The PDK used here is IHP SG13G2 with a modified .lib file: the timing, capacitance and power values were changed, while the .lef, .gds and wire RC files are unchanged. All results below are for the modified .lib, and differ from what the original PDK gives.

--- src/rtl/dr_pkg.sv ---
// dr_pkg: shared types, limits and the permutation function for the dr_stream
// reorder buffer. The optional second bank is enabled by defining DR_PINGPONG_EN.
package dr_pkg;

  localparam int DR_LOG2_DEPTH_MIN = 1;
  localparam int DR_LOG2_DEPTH_MAX = 8;

  typedef enum logic [1:0] {
    DR_IDENT    = 2'b00,
    DR_REV      = 2'b01,
    DR_BITREV   = 2'b10,
    DR_PAIRSWAP = 2'b11
  } dr_mode_e;

  typedef enum logic {
    RD_IDLE  = 1'b0,
    RD_DRAIN = 1'b1
  } dr_rd_state_e;

  // Maps read index r to the bank address for the given mode; only the low
  // log2_depth bits of r are meaningful and the result is confined to them.
  function automatic logic [DR_LOG2_DEPTH_MAX-1:0] dr_perm(
    input dr_mode_e                       mode,
    input logic [DR_LOG2_DEPTH_MAX-1:0]   r,
    input int                             log2_depth
  );
    logic [DR_LOG2_DEPTH_MAX-1:0] ones;
    logic [DR_LOG2_DEPTH_MAX-1:0] mask;
    logic [DR_LOG2_DEPTH_MAX-1:0] rev;
    logic [DR_LOG2_DEPTH_MAX-1:0] res;
    ones = '1;
    mask = ones >> (DR_LOG2_DEPTH_MAX - log2_depth);
    // Reverse all bits, then shift down so only the low log2_depth bits are reversed.
    for (int i = 0; i < DR_LOG2_DEPTH_MAX; i++) rev[i] = r[DR_LOG2_DEPTH_MAX-1-i];
    case (mode)
      DR_IDENT:    res = r;
      DR_REV:      res = mask - r;
      DR_BITREV:   res = rev >> (DR_LOG2_DEPTH_MAX - log2_depth);
      DR_PAIRSWAP: res = r ^ {{(DR_LOG2_DEPTH_MAX-1){1'b0}}, 1'b1};
      default:     res = r;
    endcase
    return res & mask;
  endfunction

endpackage

--- src/rtl/dr_bank.sv ---
// dr_bank: one frame of storage, DEPTH x WIDTH registers with a single write
// port and a combinational read port. Contents are data only and are not reset.
module dr_bank #(
  parameter int WIDTH      = 8,
  parameter int LOG2_DEPTH = 2
) (
  input  logic                  clk,
  input  logic                  we,
  input  logic [LOG2_DEPTH-1:0] waddr,
  input  logic [WIDTH-1:0]      wdata,
  input  logic [LOG2_DEPTH-1:0] raddr,
  output logic [WIDTH-1:0]      rdata
);

  localparam int DEPTH = 2 ** LOG2_DEPTH;

  logic [WIDTH-1:0] mem_q [DEPTH];
  logic [WIDTH-1:0] mem_d [DEPTH];

  // Next array contents: unchanged except the addressed word on a write.
  always_comb begin
    mem_d = mem_q;
    if (we) mem_d[waddr] = wdata;
  end

  // Storage register.
  always_ff @(posedge clk) begin
    mem_q <= mem_d;
  end

  assign rdata = mem_q[raddr];

endmodule

--- src/rtl/dr_stream.sv ---
// dr_stream: streaming frame reorder buffer. Frames of 2**LOG2_DEPTH words are
// written in arrival order and replayed in the permutation chosen by the mode
// sampled on each frame's first word. Defining DR_PINGPONG_EN adds a second
// bank so one frame fills while the previous one drains; without it a single
// bank alternates between filling and draining.
module dr_stream
  import dr_pkg::*;
#(
  parameter int WIDTH      = 8,
  parameter int LOG2_DEPTH = 2
) (
  input  logic             clk,
  input  logic             clear,
  input  logic             in_valid,
  output logic             in_ready,
  input  logic [WIDTH-1:0] d,
  input  logic [1:0]       mode,
  output logic             out_valid,
  input  logic             out_ready,
  output logic [WIDTH-1:0] a,
  output logic             frame_last
);

  localparam int AW = LOG2_DEPTH;
  localparam logic [AW-1:0] IDX_LAST = '1;

  if (LOG2_DEPTH < DR_LOG2_DEPTH_MIN || LOG2_DEPTH > DR_LOG2_DEPTH_MAX) begin : g_bad_depth
    $error("dr_stream: LOG2_DEPTH out of range");
  end

  logic         wr_bank_q, wr_bank_d;
  logic [AW-1:0] wr_idx_q, wr_idx_d;
  logic [1:0]   full_q, full_d;
  dr_mode_e     mode_q [2];
  dr_mode_e     mode_d [2];
  dr_rd_state_e rd_state_q, rd_state_d;
  logic         rd_bank_q, rd_bank_d;
  logic [AW-1:0] rd_idx_q, rd_idx_d;

  logic          wr_beat, rd_beat, wr_last, rd_last;
  logic [AW-1:0] rd_addr;
  logic [WIDTH-1:0] rd_data;
  logic [WIDTH-1:0] bank0_rdata;

  // All outputs come straight from registered state.
  assign in_ready   = !full_q[wr_bank_q];
  assign out_valid  = (rd_state_q == RD_DRAIN);
  assign frame_last = out_valid && (rd_idx_q == IDX_LAST);
  assign rd_addr    = AW'(dr_perm(mode_q[rd_bank_q], DR_LOG2_DEPTH_MAX'(rd_idx_q), LOG2_DEPTH));
  assign a          = out_valid ? rd_data : '0;

  dr_bank #(.WIDTH(WIDTH), .LOG2_DEPTH(LOG2_DEPTH)) u_bank0 (
    .clk   (clk),
    .we    (wr_beat && !wr_bank_q),
    .waddr (wr_idx_q),
    .wdata (d),
    .raddr (rd_addr),
    .rdata (bank0_rdata)
  );

`ifdef DR_PINGPONG_EN
  logic [WIDTH-1:0] bank1_rdata;

  dr_bank #(.WIDTH(WIDTH), .LOG2_DEPTH(LOG2_DEPTH)) u_bank1 (
    .clk   (clk),
    .we    (wr_beat && wr_bank_q),
    .waddr (wr_idx_q),
    .wdata (d),
    .raddr (rd_addr),
    .rdata (bank1_rdata)
  );

  assign rd_data = rd_bank_q ? bank1_rdata : bank0_rdata;
`else
  assign rd_data = bank0_rdata;
`endif

  // Write fill, full flags, mode capture and read-side drain/handover decisions.
  always_comb begin
    wr_bank_d  = wr_bank_q;
    wr_idx_d   = wr_idx_q;
    full_d     = full_q;
    mode_d     = mode_q;
    rd_state_d = rd_state_q;
    rd_bank_d  = rd_bank_q;
    rd_idx_d   = rd_idx_q;

    wr_beat = in_valid && in_ready;
    rd_beat = out_valid && out_ready;
    wr_last = wr_beat && (wr_idx_q == IDX_LAST);
    rd_last = rd_beat && (rd_idx_q == IDX_LAST);

    if (wr_beat) begin
      wr_idx_d = wr_last ? '0 : wr_idx_q + 1'b1;
      if (wr_idx_q == '0) mode_d[wr_bank_q] = dr_mode_e'(mode);
    end

    if (wr_last) begin
      full_d[wr_bank_q] = 1'b1;
`ifdef DR_PINGPONG_EN
      wr_bank_d = ~wr_bank_q;
`else
      wr_bank_d = 1'b0;
`endif
    end

    // The read bank is always full and the write bank never is, so these never collide.
    if (rd_last) full_d[rd_bank_q] = 1'b0;

    case (rd_state_q)
      RD_IDLE: begin
        if (wr_last) begin
          rd_state_d = RD_DRAIN;
          rd_bank_d  = wr_bank_q;
          rd_idx_d   = '0;
        end
      end
      RD_DRAIN: begin
        if (rd_last) begin
          rd_idx_d = '0;
          // A frame waiting in the other bank (or completing on this edge) starts at once.
          if (full_d[~rd_bank_q]) begin
            rd_bank_d = ~rd_bank_q;
          end else begin
            rd_state_d = RD_IDLE;
          end
        end else if (rd_beat) begin
          rd_idx_d = rd_idx_q + 1'b1;
        end
      end
      default: rd_state_d = RD_IDLE;
    endcase
  end

  // Control state register; clear discards every frame and any drain in flight.
  always_ff @(posedge clk) begin
    if (clear) begin
      wr_bank_q  <= 1'b0;
      wr_idx_q   <= '0;
      full_q     <= '0;
      mode_q     <= '{default: DR_IDENT};
      rd_state_q <= RD_IDLE;
      rd_bank_q  <= 1'b0;
      rd_idx_q   <= '0;
    end else begin
      wr_bank_q  <= wr_bank_d;
      wr_idx_q   <= wr_idx_d;
      full_q     <= full_d;
      mode_q     <= mode_d;
      rd_state_q <= rd_state_d;
      rd_bank_q  <= rd_bank_d;
      rd_idx_q   <= rd_idx_d;
    end
  end

endmodule

--- config.mk ---
export PLATFORM = ihp-sg13g2
export DESIGN_NAME = dr_stream
export DESIGN_NICKNAME = d
export VERILOG_FILES = /design/src/rtl/dr_pkg.sv /design/src/rtl/dr_bank.sv /design/src/rtl/dr_stream.sv
export SDC_FILE = /design/constraint.sdc
export NUM_CORES = 1
export LEC_CHECK = 0
export BUFFER_PORTS_ARGS = -buffer_cell sg13g2_buf_4
export CAP_MARGIN = 20
export CORE_ASPECT_RATIO = 1.75
export CORE_MARGIN = 20
export CORE_UTILIZATION = 35
export CTS_CLUSTER_SIZE = 6
export DETAILED_ROUTE_END_ITERATION = 7
export GPL_ROUTABILITY_DRIVEN = 1
export HOLD_SLACK_MARGIN = 0.02
export LIB_FILES = /design/modified/sg13g2_stdcell_typ_1p20V_25C.lib
export MAX_ROUTING_LAYER = Metal4
export PLACE_DENSITY_LB_ADDON = 0.2
export SLEW_MARGIN = 20
export SYNTH_ARGS = -nofsm -noshare
export SYNTH_HDL_FRONTEND = slang
export SYNTH_HIERARCHICAL = 1
export SYNTH_SLANG_ARGS = --single-unit
--- constraint.sdc ---
create_clock -name clk -period 2.1 [get_ports clk]
set_input_delay 0.21 -clock clk [delete_from_list [all_inputs] [get_ports clk]]
set_output_delay 0.21 -clock clk [all_outputs]
set_load 0.03 [all_outputs]
--- ihp-sg13g2_excerpts/config.mk ---
# Excerpt of ihp-sg13g2/config.mk
# A value set with ?= is a default, which the design's own settings replace.
export DONT_USE_CELLS += \
sg13g2_lgcp_1 \
sg13g2_sighold \
sg13g2_slgcp_1 \
sg13g2_dfrbp_2
export CORE_MARGIN ?= 17.5
export PLACE_DENSITY ?= 0.65
export MIN_ROUTING_LAYER    ?= Metal2
export MAX_ROUTING_LAYER    ?= Metal5
--- ihp-sg13g2_excerpts/tech.lef ---
# Excerpt of ihp-sg13g2/lef/sg13g2_tech.lef
LAYER Metal1
  TYPE ROUTING ;
  DIRECTION HORIZONTAL ;
  PITCH 0.42 ;
  WIDTH 0.16 ;
END Metal1
LAYER Metal2
  TYPE ROUTING ;
  DIRECTION VERTICAL ;
  PITCH 0.48 ;
  WIDTH 0.20 ;
END Metal2
LAYER Metal3
  TYPE ROUTING ;
  DIRECTION HORIZONTAL ;
  PITCH 0.42 ;
  WIDTH 0.20 ;
END Metal3
LAYER Metal4
  TYPE ROUTING ;
  DIRECTION VERTICAL ;
  PITCH 0.48 ;
  WIDTH 0.20 ;
END Metal4
LAYER Metal5
  TYPE ROUTING ;
  DIRECTION HORIZONTAL ;
  PITCH 0.42 ;
  WIDTH 0.20 ;
END Metal5
# Excerpt of ihp-sg13g2/lef/sg13g2_stdcell.lef
SITE CoreSite
  CLASS CORE ;
  SIZE 0.48 BY 3.78 ;
END CoreSite
--- ihp-sg13g2_excerpts/setRC.tcl ---
# Excerpt of ihp-sg13g2/setRC.tcl
# Resistance in kohm and capacitance in pF, per um of wire. Final timing uses extracted values instead.
set_layer_rc -layer Metal2 -resistance 2.53519E-03 -capacitance 1.69121E-04
set_layer_rc -layer Metal3 -resistance 1.54329E-03 -capacitance 1.82832E-04
set_layer_rc -layer Metal4 -resistance 6.31424E-04 -capacitance 1.66454E-04
set_layer_rc -layer Metal5 -resistance 6.84051E-04 -capacitance 8.57431E-05
set_wire_rc -signal -resistance 2.07259E-03 -capacitance 1.73072E-04
set_wire_rc -clock -resistance 2.48603E-03 -capacitance 1.44812E-04
--- ihp-sg13g2_excerpts/modified/cells.lib ---
/* Modified .lib (not the original IHP SG13G2 values) */
/* Excerpt of the modified library that the flow read. It holds, for a selection of cell families,
   the type with the most instances after synthesis of run 1. It also covers part of the worst setup
   path after synthesis of run 1. Delay tables are given for some arcs of that path, cut to the rows
   and columns near its slews and loads. Where several tables fit an arc's edges, the slowest sets
   its delay; tables that set no delay on this path are left out. The other tables are samples, cut
   to their first index points. Everything else is left out. */
/* /design/modified/sg13g2_stdcell_typ_1p20V_25C.lib (modified) */
library (sg13g2_stdcell_typ_1p20V_25C) {
  delay_model : table_lookup;
  capacitive_load_unit (1,pf);
  leakage_power_unit : "1pW";
  time_unit : "1ns";
  voltage_unit : "1V";
  nom_voltage : 1.2;
  power_lut_template (POWER_7x7ds1) {
    variable_1 : input_transition_time;
    variable_2 : total_output_net_capacitance;
  }
  lu_table_template (TIMING_DELAY_7x7ds1) {
    variable_1 : input_net_transition;
    variable_2 : total_output_net_capacitance;
  }
  power_lut_template (passive_POWER_7x1ds1) {
    variable_1 : input_transition_time;
  }
  cell (sg13g2_a21oi_1) {
    area : 9.072;
    cell_leakage_power : 60.6728;
    pin (Y) {
      direction : "output";
      function : "!((A1*A2)+B1)";
      max_capacitance : 0.3;
      internal_power () {
        related_pin : "B1";
        rise_power (POWER_7x7ds1) {
          index_1 ("0.0186, 0.0966, 0.174");
          index_2 ("0.001, 0.0234, 0.039");
          values ( \
            "0.0020284, 0.00243311, 0.00239577", \
            "0.00197463, 0.00220801, 0.00225145", \
            "0.00211392, 0.00213877, 0.00219259" \
          );
        }
      }
    }
    pin (A1) {
      direction : "input";
      capacitance : 0.00295364;
    }
    pin (A2) {
      direction : "input";
      capacitance : 0.0029885;
    }
    pin (B1) {
      direction : "input";
      capacitance : 0.00282072;
    }
  }
  cell (sg13g2_a22oi_1) {
    area : 10.8486;
    pin (Y) {
      direction : "output";
      function : "!((A1*A2)+(B1*B2))";
      max_capacitance : 0.3;
      timing () {
        related_pin : "B1";
        timing_sense : negative_unate;
        timing_type : combinational;
        when : "(A1 * !A2)";
        cell_fall (TIMING_DELAY_7x7ds1) {
          index_1 ("0.0966, 0.174, 0.3294");
          index_2 ("0.001, 0.0234, 0.039");
          values ( \
            "0.113229, 0.295409, 0.407924", \
            "0.140504, 0.350359, 0.468126", \
            "0.177398, 0.440403, 0.572679" \
          );
        }
      }
    }
    pin (A1) {
      direction : "input";
      capacitance : 0.00304154;
    }
    pin (A2) {
      direction : "input";
      capacitance : 0.00303378;
    }
    pin (B1) {
      direction : "input";
      capacitance : 0.00297711;
    }
    pin (B2) {
      direction : "input";
      capacitance : 0.00295508;
    }
  }
  cell (sg13g2_and2_1) {
    area : 9.072;
    cell_leakage_power : 61.9245;
    pin (X) {
      direction : "output";
      function : "(A*B)";
      max_capacitance : 0.3;
      timing () {
        related_pin : "B";
        timing_sense : positive_unate;
        timing_type : combinational;
        cell_fall (TIMING_DELAY_7x7ds1) {
          index_1 ("0.0186, 0.0966");
          index_2 ("0.001, 0.0234, 0.039, 0.0648");
          values ( \
            "0.0780349, 0.149816, 0.194333, 0.267597", \
            "0.123655, 0.196872, 0.241572, 0.314767" \
          );
        }
      }
    }
    pin (A) {
      direction : "input";
      capacitance : 0.00226288;
    }
    pin (B) {
      direction : "input";
      capacitance : 0.00225715;
    }
  }
  cell (sg13g2_buf_1) {
    area : 7.2576;
    cell_leakage_power : 78.3251;
    pin (X) {
      direction : "output";
      function : "A";
      max_capacitance : 0.3;
    }
    pin (A) {
      direction : "input";
      capacitance : 0.00217285;
    }
  }
  cell (sg13g2_buf_2) {
    area : 9.072;
    pin (X) {
      direction : "output";
      function : "A";
      max_capacitance : 0.6;
      timing () {
        related_pin : "A";
        timing_sense : positive_unate;
        timing_type : combinational;
        cell_rise (TIMING_DELAY_7x7ds1) {
          index_1 ("0.0966, 0.174");
          index_2 ("0.001, 0.0468, 0.078");
          values ( \
            "0.1066, 0.187784, 0.237622", \
            "0.134216, 0.217089, 0.267003" \
          );
        }
      }
    }
    pin (A) {
      direction : "input";
      capacitance : 0.00251449;
    }
  }
  cell (sg13g2_dfrbpq_1) {
    area : 48.9888;
    cell_leakage_power : 219.522;
    pin (Q) {
      direction : "output";
      function : "IQ";
      max_capacitance : 0.3;
      timing () {
        related_pin : "CLK";
        timing_sense : non_unate;
        timing_type : rising_edge;
        cell_rise (TIMING_DELAY_7x7ds1) {
          index_1 ("0.0186, 0.0966, 0.174");
          index_2 ("0.001, 0.0234");
          values ( \
            "0.203206, 0.288023", \
            "0.252048, 0.337613", \
            "0.285418, 0.370825" \
          );
        }
      }
    }
    pin (CLK) {
      direction : "input";
      capacitance : 0.00288047;
      internal_power () {
        rise_power (passive_POWER_7x1ds1) {
          index_1 ("0.0186, 0.0966, 0.174");
          values ( \
            "0.0121515, 0.0117266, 0.0117556" \
          );
        }
      }
    }
    pin (D) {
      direction : "input";
      capacitance : 0.0014764;
    }
    pin (RESET_B) {
      direction : "input";
      capacitance : 0.00529013;
    }
    ff (IQ,IQN) {
      clear : "RESET_B'";
      clocked_on : "CLK";
      next_state : "D";
    }
  }
  cell (sg13g2_inv_1) {
    area : 5.4432;
    cell_leakage_power : 32.1316;
    pin (Y) {
      direction : "output";
      function : "!(A)";
      max_capacitance : 0.3;
      timing () {
        related_pin : "A";
        timing_sense : negative_unate;
        timing_type : combinational;
        cell_rise (TIMING_DELAY_7x7ds1) {
          index_1 ("0.0186, 0.0966, 0.174");
          index_2 ("0.001, 0.0234, 0.039");
          values ( \
            "0.0361939, 0.149419, 0.225521", \
            "0.0701068, 0.224187, 0.303322", \
            "0.0870484, 0.283413, 0.371777" \
          );
        }
      }
    }
    pin (A) {
      direction : "input";
      capacitance : 0.00235131;
    }
  }
  cell (sg13g2_mux2_1) {
    area : 18.144;
    cell_leakage_power : 142.877;
    pin (X) {
      direction : "output";
      function : "(!S*A0)+(S*A1)";
      max_capacitance : 0.3;
      internal_power () {
        related_pin : "S";
        rise_power (POWER_7x7ds1) {
          index_1 ("0.0186, 0.0966");
          index_2 ("0.001, 0.0234");
          values ( \
            "0.00553683, 0.005769", \
            "0.00548111, 0.00570151" \
          );
        }
      }
    }
    pin (A0) {
      direction : "input";
      capacitance : 0.00228005;
    }
    pin (A1) {
      direction : "input";
      capacitance : 0.00236538;
    }
    pin (S) {
      direction : "input";
      capacitance : 0.00414125;
    }
  }
  cell (sg13g2_mux4_1) {
    area : 38.1024;
    pin (X) {
      direction : "output";
      function : "(A0*(!S0*!S1))+(A1*(S0*!S1))+(A2*(!S0*S1))+(A3*(S0*S1))";
      max_capacitance : 0.3;
      timing () {
        related_pin : "S0";
        timing_sense : negative_unate;
        timing_type : combinational;
        when : "(A2 * !A3 * S1)";
        cell_fall (TIMING_DELAY_7x7ds1) {
          index_1 ("0.0966, 0.174");
          index_2 ("0.001, 0.0234");
          values ( \
            "0.365708, 0.49176", \
            "0.405109, 0.531024" \
          );
        }
      }
    }
    pin (A0) {
      direction : "input";
      capacitance : 0.00228157;
    }
    pin (A1) {
      direction : "input";
      capacitance : 0.00226299;
    }
    pin (A2) {
      direction : "input";
      capacitance : 0.00228046;
    }
    pin (A3) {
      direction : "input";
      capacitance : 0.0023311;
    }
    pin (S0) {
      direction : "input";
      capacitance : 0.006764;
    }
    pin (S1) {
      direction : "input";
      capacitance : 0.0041148;
    }
  }
  cell (sg13g2_nand3_1) {
    area : 9.072;
    cell_leakage_power : 50.5672;
    pin (Y) {
      direction : "output";
      function : "!(A*B*C)";
      max_capacitance : 0.3;
      timing () {
        related_pin : "A";
        timing_sense : negative_unate;
        timing_type : combinational;
        cell_rise (TIMING_DELAY_7x7ds1) {
          index_1 ("0.0186, 0.0966");
          index_2 ("0.001, 0.0234, 0.039");
          values ( \
            "0.0263872, 0.0920688, 0.136605", \
            "0.050773, 0.136339, 0.182307" \
          );
        }
      }
    }
    pin (A) {
      direction : "input";
      capacitance : 0.00296616;
    }
    pin (B) {
      direction : "input";
      capacitance : 0.00309977;
    }
    pin (C) {
      direction : "input";
      capacitance : 0.00306855;
    }
  }
  cell (sg13g2_nor2_1) {
    area : 7.2576;
    cell_leakage_power : 59.7049;
    pin (Y) {
      direction : "output";
      function : "!(A+B)";
      max_capacitance : 0.3;
    }
    pin (A) {
      direction : "input";
      capacitance : 0.00285824;
    }
    pin (B) {
      direction : "input";
      capacitance : 0.00274392;
    }
  }
  cell (sg13g2_nor2b_1) {
    area : 9.072;
    pin (Y) {
      direction : "output";
      function : "!(A+!B_N)";
      max_capacitance : 0.3;
      timing () {
        related_pin : "B_N";
        timing_sense : positive_unate;
        timing_type : combinational;
        cell_rise (TIMING_DELAY_7x7ds1) {
          index_1 ("0.0966, 0.174");
          index_2 ("0.001, 0.0234");
          values ( \
            "0.181338, 0.407614", \
            "0.218421, 0.445009" \
          );
        }
      }
    }
    pin (A) {
      direction : "input";
      capacitance : 0.00274807;
    }
    pin (B_N) {
      direction : "input";
      capacitance : 0.00212997;
    }
  }
  cell (sg13g2_o21ai_1) {
    area : 9.072;
    cell_leakage_power : 102.578;
    pin (Y) {
      direction : "output";
      function : "!((A1+A2)*B1)";
      max_capacitance : 0.3;
      timing () {
        related_pin : "A2";
        timing_sense : negative_unate;
        timing_type : combinational;
        cell_rise (TIMING_DELAY_7x7ds1) {
          index_1 ("0.0966, 0.174");
          index_2 ("0.001, 0.0234");
          values ( \
            "0.115146, 0.33011", \
            "0.14219, 0.375701" \
          );
        }
      }
    }
    pin (A1) {
      direction : "input";
      capacitance : 0.00360756;
    }
    pin (A2) {
      direction : "input";
      capacitance : 0.00357444;
    }
    pin (B1) {
      direction : "input";
      capacitance : 0.0034343;
    }
  }
  cell (sg13g2_or2_1) {
    area : 9.072;
    cell_leakage_power : 58.5964;
    pin (X) {
      direction : "output";
      function : "(A+B)";
      max_capacitance : 0.3;
      timing () {
        related_pin : "A";
        timing_sense : positive_unate;
        timing_type : combinational;
        cell_rise (TIMING_DELAY_7x7ds1) {
          index_1 ("0.0186, 0.0966");
          index_2 ("0.001, 0.0234, 0.039");
          values ( \
            "0.0856774, 0.185958, 0.251976", \
            "0.142166, 0.243243, 0.309341" \
          );
        }
      }
    }
    pin (A) {
      direction : "input";
      capacitance : 0.00244406;
    }
    pin (B) {
      direction : "input";
      capacitance : 0.00227415;
    }
  }
  cell (sg13g2_tiehi) {
    area : 7.2576;
    cell_leakage_power : 24.3878;
    pin (L_HI) {
      direction : "output";
      function : "1";
    }
  }
  cell (sg13g2_xnor2_1) {
    area : 14.5152;
    cell_leakage_power : 74.0115;
    pin (Y) {
      direction : "output";
      function : "!(A^B)";
      max_capacitance : 0.3;
      timing () {
        related_pin : "A";
        timing_sense : non_unate;
        timing_type : combinational;
        cell_rise (TIMING_DELAY_7x7ds1) {
          index_1 ("0.0186, 0.0966, 0.174");
          index_2 ("0.001, 0.0234, 0.039");
          values ( \
            "0.0761545, 0.260981, 0.386886", \
            "0.114713, 0.306016, 0.432431", \
            "0.138666, 0.344914, 0.47242" \
          );
        }
      }
    }
    pin (A) {
      direction : "input";
      capacitance : 0.00640884;
    }
    pin (B) {
      direction : "input";
      capacitance : 0.00580067;
    }
  }
}
Results with the modified .lib:
**After elaboration in Yosys (flattened, before gate mapping)**

Index checks and enable logic that the tools add are counted.

- Bits of input ports: 14
- Register bits: 42
- Output and inout port bits: 11
- Memories kept: 0
- Bits in latches: 0
- Logic and storage cells: 80
- Bits in writable memories: 0
- ROM bits: 0

- Multiplexer cells: 30
- Reductions and logical operators: 13
- Multiply operators: 0
- Divide/modulo/power cells: 0
- Bitwise operators: 8
- Shift-type cells: 0
- Eq/ne operators: 9
- $lt $le $gt $ge: 7
- Add/sub/neg operators: 3

Operators with widths:

| operator | count |
|---|---|
| $bwmux W32 | 1 |
| $mux W8 | 4 |
| $bmux W8 S2 | 1 |
| $demux W8 S2 | 1 |
| $mux W2 | 8 |
| $mux W1 | 10 |
| $eq A2 B2 Y1 const B | 4 |
| $pmux W2 S4 | 1 |
| $logic_and A1 B1 Y1 | 7 |
| $ge A3 B3 Y1 const B | 2 |
| $not A2 Y3 | 2 |
| $add A2 B1 Y2 const B | 2 |
| $logic_not A2 Y1 | 2 |
| $lt A1 B2 Y1 const B | 2 |
| $ne A2 B1 Y1 const B | 2 |
| $pmux W1 S2 | 2 |
| $pmux W2 S2 | 1 |
| $reduce_and A2 Y1 | 2 |
| $lt A3 B1 Y1 const B | 1 |
| $ne A3 B1 Y1 const B | 1 |
| $not A1 Y1 | 3 |
| $reduce_and A3 Y1 | 1 |
| $and A2 B2 Y2 | 1 |
| $eq A2 B1 Y1 const B | 1 |
| 8 further kinds | 8 |

**Longest topological paths before layout**

Gate-level depths: netlist of run 1.

- Word-level depth: 12
- Depth in mapped cells: 6
- Gate-level depth less buffers: 5

**Hierarchy**

Netlist of run 1, hierarchy kept.

By module, submodules not included:

| module | sequential area each (µm²) | cells an instance | instances | area each (µm²) |
|---|---|---|---|---|
| dr_bank | 1567.6 | 83 | 1 | 2563.7 |
| dr_stream | 489.9 | 78 | 1 | 1117.6 |

**Worst setup path before layout of run 1**

OpenSTA, ideal clock, no wires.

- Path kind: register to output
- From: register mode_q[3] in the netlist's numbering
- To: output port a[0]
- Path buffers: 1
- Data required time: 1890 ps
- Data arrival time: 1592 ps
- Slack: 298 ps
- Cell stages (with the launch flop): 7
- Cell sequence: dfrbpq_1 nor2b_1 a22oi_1 o21ai_1 buf_2 mux4_1 and2_1

- Cells in the longest elaborated chain, start to end: 10
- Elaborated cells between the ends (all ways): 13
- Classes of those cells: 3 x eq/ne; 8 x mux; 1 x bitwise; 1 x reduce/logical

Ends and longest elaborated chain:

| item | line | text |
|---|---|---|
| start, declared | dr_stream.sv:34 | `dr_mode_e mode_q [2];` |
| start signal, assigned | dr_stream.sv:149 | `mode_q <= mode_d;` |
| $mux W2 (not written as such) * (3 in a row) | dr_stream.sv:49 | `assign rd_addr = AW'(dr_perm(mode_q[rd_bank_q], DR_LOG2_DEPTH_MAX'(rd_idx_q), LOG2_DEPTH));` |
| $eq A2 B2 Y1, or another cell as far along | dr_pkg.sv:35 | `case (mode)` |
| $pmux W2 S4 * | dr_pkg.sv:35 |  |
| via rd_addr[0] | dr_stream.sv:41 | `logic [AW-1:0] rd_addr;` |
| $not A2 Y3 (not written as such) * | dr_bank.sv:31 | `assign rdata = mem_q[raddr];` |
| $bmux W8 S2 * | dr_bank.sv:31 |  |
| $mux W8 (not written as such) * (2 in a row) | dr_bank.sv:31 |  |
| via bank0_rdata[0] | dr_stream.sv:43 | `logic [WIDTH-1:0] bank0_rdata;` |
| $mux W8 * | dr_stream.sv:50 | `assign a = out_valid ? rd_data : '0;` |
| end, declared | dr_stream.sv:20 | `output logic [WIDTH-1:0] a,` |

Mark *: on every way through the listed nets, which the timed path passes. The rest lies on a longest branch. The select of a mux whose other input is x is not followed.

**Final worst setup path of run 1**

- From: register mode_q[3] in the netlist's numbering
- To: output port a[7]

Same word-level chain as after synthesis.

**Cells and area after synthesis of run 1, for the excerpt's cell types**

Instances and area:

| cell type | count | total area (µm²) |
|---|---|---|
| dfrbpq_1 | 42 | 2057.5 |
| mux2_1 | 33 | 598.8 |
| mux4_1 | 8 | 304.8 |
| a21oi_1 | 8 | 72.6 |
| and2_1 | 8 | 72.6 |
| nand3_1 | 8 | 72.6 |
| nor2_1 | 8 | 58.1 |
| o21ai_1 | 6 | 54.4 |
| buf_1 | 5 | 36.3 |
| inv_1 | 4 | 21.8 |
| xnor2_1 | 2 | 29.0 |
| a22oi_1 | 2 | 21.7 |
| buf_2 | 2 | 18.1 |
| tiehi | 2 | 14.5 |
| nor2b_1 | 1 | 9.1 |
| or2_1 | 1 | 9.1 |
| other types (11) | 21 | 230.4 |
| total | 161 | 3681.3 |

**Worst setup path after synthesis of run 1, arc by arc**

OpenSTA, ideal clock, no wires.

- Path kind: register to output
- Clock arrival at the launching flip-flop: 0.0000 ns

Arc by arc:

| cell type | pins | edges | input transition (ns) | output load (pF) | cell delay (ns) | arrival at the output (ns) |
|---|---|---|---|---|---|---|
| dfrbpq_1 | CLK to Q | rise to rise | 0.0000 | 0.0173 | 0.2530 | 0.2530 |
| nor2b_1 | B_N to Y | rise to rise | 0.1035 | 0.0062 | 0.2371 | 0.4901 |
| a22oi_1 | B1 to Y | rise to fall | 0.1401 | 0.0034 | 0.1495 | 0.6397 |
| o21ai_1 | A2 to Y | fall to rise | 0.1157 | 0.0026 | 0.1371 | 0.7767 |
| buf_2 | A to X | rise to rise | 0.1005 | 0.0645 | 0.2175 | 0.9942 |
| mux4_1 | S0 to X | rise to fall | 0.1597 | 0.0022 | 0.4046 | 1.3989 |
| and2_1 | B to X | fall to fall | 0.0587 | 0.0300 | 0.1929 | 1.5918 |

- Data arrival time: 1.5918 ns
- Data required time: 1.8900 ns
- Slack: 0.2982 ns

Results with the modified .lib:
==> impl_metrics.tcl, run 1 <==
set metrics [dict create \
    vias_per_cell 5.52 \
    multiInputGateArea_um2 1500 \
    antenna_found_initial 0 \
    power_leakage_uw 0.166 \
    dieArea_um2 20600 \
    grt_usage_pct 6.24 \
    nets 256 \
    final_cell_mix "tiehi, dfrbpq_1, buf_4" \
    maxSlewViolCount 0 \
    final_common_cell "tiehi" \
    criticalPathCategory "reg2out" \
    post_drt_wl_per_cell_um 25.0 \
    crit_fanout 8 \
    crit_arrival_ns 1.84 \
    vias 1357 \
    cts_buffers 9 \
    dp_slack_ns 0.0611 \
    period_share_pct 97.7 \
    r2r-end "u_bank0/mem_q[27]" \
    drc_errors 0 \
    die_h_um 176 \
    min_period_ns 2.05 \
    rsz0062_at_grt "true" \
    grt_max_degree 9 \
    final_hold_viol_count 0 \
    ioPinCount 25 \
    layout-drive-gt1-share_pct 20.7 \
    ys_ff_latch 42 \
    fin_ws_ns 0.0491 \
    fin_tns_setup_ns 0 \
    drt_iter0_drc 39 \
    ir_worst_vdd_uv 8280 \
    ys_warn_count 4 \
    r2r-start "full_q[0]" \
    drtPass1Iterations 4 \
    postSynthCellCount 161 \
    ant_nets 0 \
    io_buffers 24 \
    fillCellCount 613 \
    nWellTaps 0 \
    ctsHoldBuffers 0 \
    outcome "complete, no violations" \
    maxCapViolCount 0 \
    core_area_um2 10200 \
    max_freq_ghz 0.488 \
    die_w_um 118 \
    cts.sinks 42 \
    relSlewSlack_pct 85.6 \
    cts_tree "done" \
    hold_slack_ns 0.122 \
    initial_utilization_pct 36.0 \
    syn2layout_area_growth_pct 24.3 \
    rr_worst_depth 5 \
    clock_latency_ns 0.27 \
    holdPathStages 2 \
    ys_types 27 \
    place_congestion 0.579 \
    worstHoldPathType "in2reg" \
    setup_viol 0 \
    dp_hpwl_mm 4.50 \
    power_density_nw_per_um2 464 \
    end_kind "primary output" \
    r2r_slack_ns 0.61 \
    grt_pass1_vias 1471 \
    wl_mm 6.15 \
    post_synth.cell_area_avg_um2 22.9 \
    holdPathEnd "wr_idx_q[1]" \
    fin_util_pct 44.8 \
    worstPathRequired_ns 1.89 \
    rows 35 \
    cp-start-kind "register" \
    holdCritStartpoint "clear" \
    seq_area_um2 2060 \
    synth_area_um2 3680 \
    fin_skew_ns 0.00273 \
    drv_fanout 0 \
    n_antenna_cell 0 \
    clk_pin_slew_ns 0.05 \
    clock_path_buffers 2 \
    overflow 0 \
    ctsHtreeMaxLevel 3 \
    ctsRootBufferMaster "buf_4" \
    grt_pass1_wl_mm 9.71 \
    ys_seq_area_share_pct 55.9 \
    tightest_slew_ns 0.361 \
]
==> repair_timing <==
item,4_1_cts,5_1_grt
setup buffers,1,0
resized for setup,6,1
pin swaps,2,1
setup endpoints to repair,8,8
==> cells by family (layout without fill, tap and decap cells) <==
group | after synthesis | in the layout | share of synthesized area [%]
buffers and inverters | 14 | 59 | 2.96
and+or+nand+nor | 42 | 42 | 10.6
DFF | 42 | 42 | 55.9
other | 2 | 42 | 0.394
muxes | 41 | 41 | 24.5
xor gates and xnor gates | 3 | 3 | 1.18
AOI/OAI and AO/OA | 17 | 17 | 4.43
==> metrics by stage <==
stage                     std cells  cell area (um2)  total power [uW]
after detailed placement        230             4350              1780
after CTS                       246             4570              2150
after global placement          230             4350              1780
after global routing            246             4580              2220
final                           246             4580              2130
after floorplan                 201             3970              1710
==> worst max-delay path by stage <==
stage | slack [ns] | endpoint | from | depth (start not counted)
3_5_place_dp | 0.06 | a[7] | mode_q[3] | 7
2_1_floorplan | 0.30 | a[0] | mode_q[3] | 6
5_1_grt | -0.08 | a[5] | mode_q[3] | 7
4_1_cts | 0.02 | a[7] | mode_q[3] | 7
3_3_place_gp | 0.10 | a[7] | mode_q[3] | 7
6_report | 0.05 | a[7] | mode_q[3] | 7
==> report_power, final <==
group,switching (uW),total [uW],internal [uW]
combinational,81.7,199,117
clock,187,361,173
sequential,66.7,1570,1500
total,336,2130,1790
==> cell type report <==
class / instances / share of cell area (%)
clock buffers: 15 / 4.04
inverters: 7 / 1.19
multi-input cells: 103 / 32.9
flip-flops and latches: 42 / 45.0
tie cells: 42 / 6.66
repair buffers: 37 / 10.2
==> worst max-delay path, cell delays in order, from the launching register on <==
cell	delay [ns]
dfrbpq_2	0.25
nor2b_2	0.20
a22oi_1	0.14
o21ai_1	0.20
buf_8	0.18
mux4_1	0.37
and2_1	0.12
buf_4	0.11
==> routing by layer <==
| layer | up-vias | GRT usage [%] | routed length, um |
|---|---|---|---|
| Metal5 | - | - | 0 |
| Metal3 | 13 | 6.31 | 2430 |
| Metal4 | 0 | 0 | 73 |
| Metal1 | 745 | - | - |
| Metal2 | 599 | 12.4 | 3650 |
==> cells in the mapped netlist, drive strengths merged <==
master  count  area share (%)
dfrbpq     42              56
mux2       33              16
nor2        9             1.9
a21oi       8             2.0
and2        8             2.0
mux4        8             8.3
nand3       8             2.0
buf         7             1.5
inv         7             1.5
o21ai       6             1.5
nor3        5             1.6
nand2       4            0.79
a22oi       2            0.59
and3        2            0.69
nand4       2            0.59
nor2b       2            0.59
tiehi       2            0.39
xnor2       2            0.79
a221oi      1            0.39
nand2b      1            0.25
or2         1            0.25
xor2        1            0.39
==> registers in the layout, summed over array words and instances (netlist names) <==
name and flops:
u_bank0/mem_q 32, full_q 2, out_valid 1, rd_bank_q 1, wr_idx_q 2, mode_q 2, rd_idx_q 2
Power figures use the tool's default switching activity.
==> run 2, diff against run 1 <==
Settings changed: CORE_UTILIZATION 35 to 30, SETUP_SLACK_MARGIN from default to 0.05.
Results with the modified .lib:
==> run 2 against run 1 <==
  * Clock skew is 0.00056 ns lower
  * Register-to-register slack worse by 0.02 ns
  * Sequential power barely moved
  * Die area increased by 12%
  * Clock power grew 45%
  * Utilization decreased by 5.6 points
  * Worst setup slack improved by 0.064 ns
  * Sequential cell count stayed put
  * Hold slack improved by 0.075 ns
  * Largest cell class unchanged
==> impl_metrics.tcl, run 2 (synthesized netlist as in run 1, its figures left out) <==
set metrics [dict create \
    outcome "complete, no violations" \
    final_common_cell "tiehi" \
    clock_latency_ns 0.20 \
    top_register "u_bank0/mem_q" \
    grt_pass1_vias 1492 \
    max_freq_ghz 0.503 \
    tightest_slew_ns 0.321 \
    setup_viol 0 \
    dp_hpwl_mm 4.62 \
    syn2layout_area_growth_pct 27.5 \
    p_sw_share_pct 16.0 \
    crit_fanout 8 \
    wl_metal4_um 45 \
    p_int_uw 1920 \
    grt_usage_pct 5.81 \
    path_cells "nor2b_2 > a22oi_1 > o21ai_1 > buf_8 > mux4_1 > and2_1 > buf_4" \
    grt_max_degree 9 \
    fin_tns_setup_ns 0 \
    drtPass1Iterations 4 \
    wl_metal3_mm 2.67 \
    nets 257 \
    rows 38 \
    critPathSlowestCell "mux4_1" \
    cp-start-kind "register" \
    cp_top_family "compound AO/OA/AOI/OAI gates" \
    pwr-share-comb_pct 8.7 \
    ant_nets 0 \
    fin_skew_ns 0.00217 \
    clock_path_buffers 2 \
    nWellTaps 0 \
    use_metal2_pct 11.5 \
    initial_utilization_pct 30.7 \
    worstHoldPathType "in2reg" \
    drv_fanout 0 \
    place_congestion 0.587 \
    vias 1369 \
    vias_per_cell 5.54 \
    cp_num_buf_inv 2 \
    crit_arrival_ns 1.78 \
    drt-metal2-wl_mm 3.65 \
    overflow 0 \
    metal3_usage_pct 5.87 \
    largest_register_ff_count 32 \
    power_density_nw_per_um2 488 \
    min_period_ns 1.99 \
    die_h_um 187 \
    p_seq_share_pct 68.5 \
    ioPinCount 25 \
    maxCapViolCount 0 \
    antenna_found_initial 0 \
    relSlewSlack_pct 87.2 \
    clk_pin_slew_ns 0.03 \
    drc_errors 0 \
    power_leakage_uw 0.213 \
    cts_tree "done" \
    busiest_layer "Metal2" \
    end_kind "primary output" \
    criticalPathCategory "reg2out" \
    drt_iter0_drc 67 \
    layout-drive-gt1-share_pct 20.6 \
    wl_mm 6.36 \
    ctsHtreeMaxLevel 3 \
    n_antenna_cell 0 \
    cts.sinks 42 \
    io_buffers 24 \
    worstPathRequired_ns 1.89 \
    p_sw_uw 367 \
    die_w_um 124 \
    cts_buffers 9 \
    ctsHoldBuffers 0 \
    core_area_um2 12000 \
    grt_pass1_wl_mm 10.0 \
    final_cell_mix "tiehi, dfrbpq_1, mux2_1" \
    grtUsagemetal4_pct 0 \
    pwr-share-clk_pct 22.8 \
    dieArea_um2 23100 \
    final_hold_viol_count 0 \
    ctsRootBufferMaster "buf_8" \
    fin_util_pct 39.1 \
    fillCellCount 749 \
    ir_worst_vdd_uv 5380 \
    hold_slack_ns 0.197 \
    maxSlewViolCount 0 \
    post_drt_wl_per_cell_um 25.7 \
    period_share_pct 94.6 \
    rsz0062_at_grt "true" \
    critPathMaxStageDelay_ns 0.37 \
]
-- run 2: changes by cell type in the layout (fill, tap and decap cells not counted) --
cell | previous run | this run
and2_1 | 8 | 7
and2_2 | 0 | 1
buf_1 | 11 | 12
buf_4 | 34 | 22
buf_8 | 1 | 13
dfrbpq_1 | 40 | 41
dfrbpq_2 | 2 | 1
-- run 2: per-stage QoR --
| stage | power (uW) | worst slack [ns] | std cells | instance area [um2] |
|---|---|---|---|---|
| 2_1_floorplan | 1710 | 0.298 | 201 | 3970 |
| 3_3_place_gp | 1780 | 0.0970 | 230 | 4360 |
| 3_5_place_dp | 1780 | 0.0674 | 230 | 4360 |
| 4_1_cts | 2310 | 0.105 | 247 | 4660 |
| 5_1_grt | 2390 | -0.00328 | 247 | 4690 |
| 6_report | 2290 | 0.113 | 247 | 4690 |
-- run 2: what timing repair did --
action,in CTS,in global routing
gates resized for setup,4,5
pin swaps,2,1
endpoints found under the setup margin,8,8
setup buffers,2,0
-- run 2: area by class of cell --
cell class	count	area, um2	area share, %
inverter	7	54.4	1.16
multi-input combinational	103	1510	32.1
timing repair buffer	38	501	10.7
tie	42	305	6.50
sequential	42	2060	43.9
clock buffer	15	267	5.68
-- run 2: routing by layer --
metal | vias to the layer above | part of all wire, %
Metal5 | - | 0
Metal4 | 0 | 0.71
Metal3 | 16 | 42
Metal2 | 600 | 57
Metal1 | 753 | -
-- run 2: worst paths after layout --
kind              startpoint           endpoint  slack, ns  cells after the start
setup / recovery   mode_q[3]               a[7]       0.11                      7
hold reg to reg    full_q[1]          full_q[1]       0.40                      2
hold / removal         clear        wr_idx_q[0]       0.20                      2
setup reg to reg   full_q[0]  u_bank0/mem_q[12]       0.59                      5
-- run 2: worst register-to-register path, stage by stage (launching register included) --
cell,delay (ns)
dfrbpq_1,0.27
nor2b_2,0.16
inv_4,0.09
nor3_2,0.16
buf_1,0.32
mux2_1,0.36
-- run 2: power groups by stage --
stage | clock [uW] | combinational (uW) | sequential [uW]
final | 522 | 200 | 1570
after global routing | 569 | 228 | 1590
after CTS | 536 | 203 | 1570
after detailed placement | 0 | 195 | 1590
after global placement | 0 | 194 | 1580
after floorplan | 0 | 148 | 1560
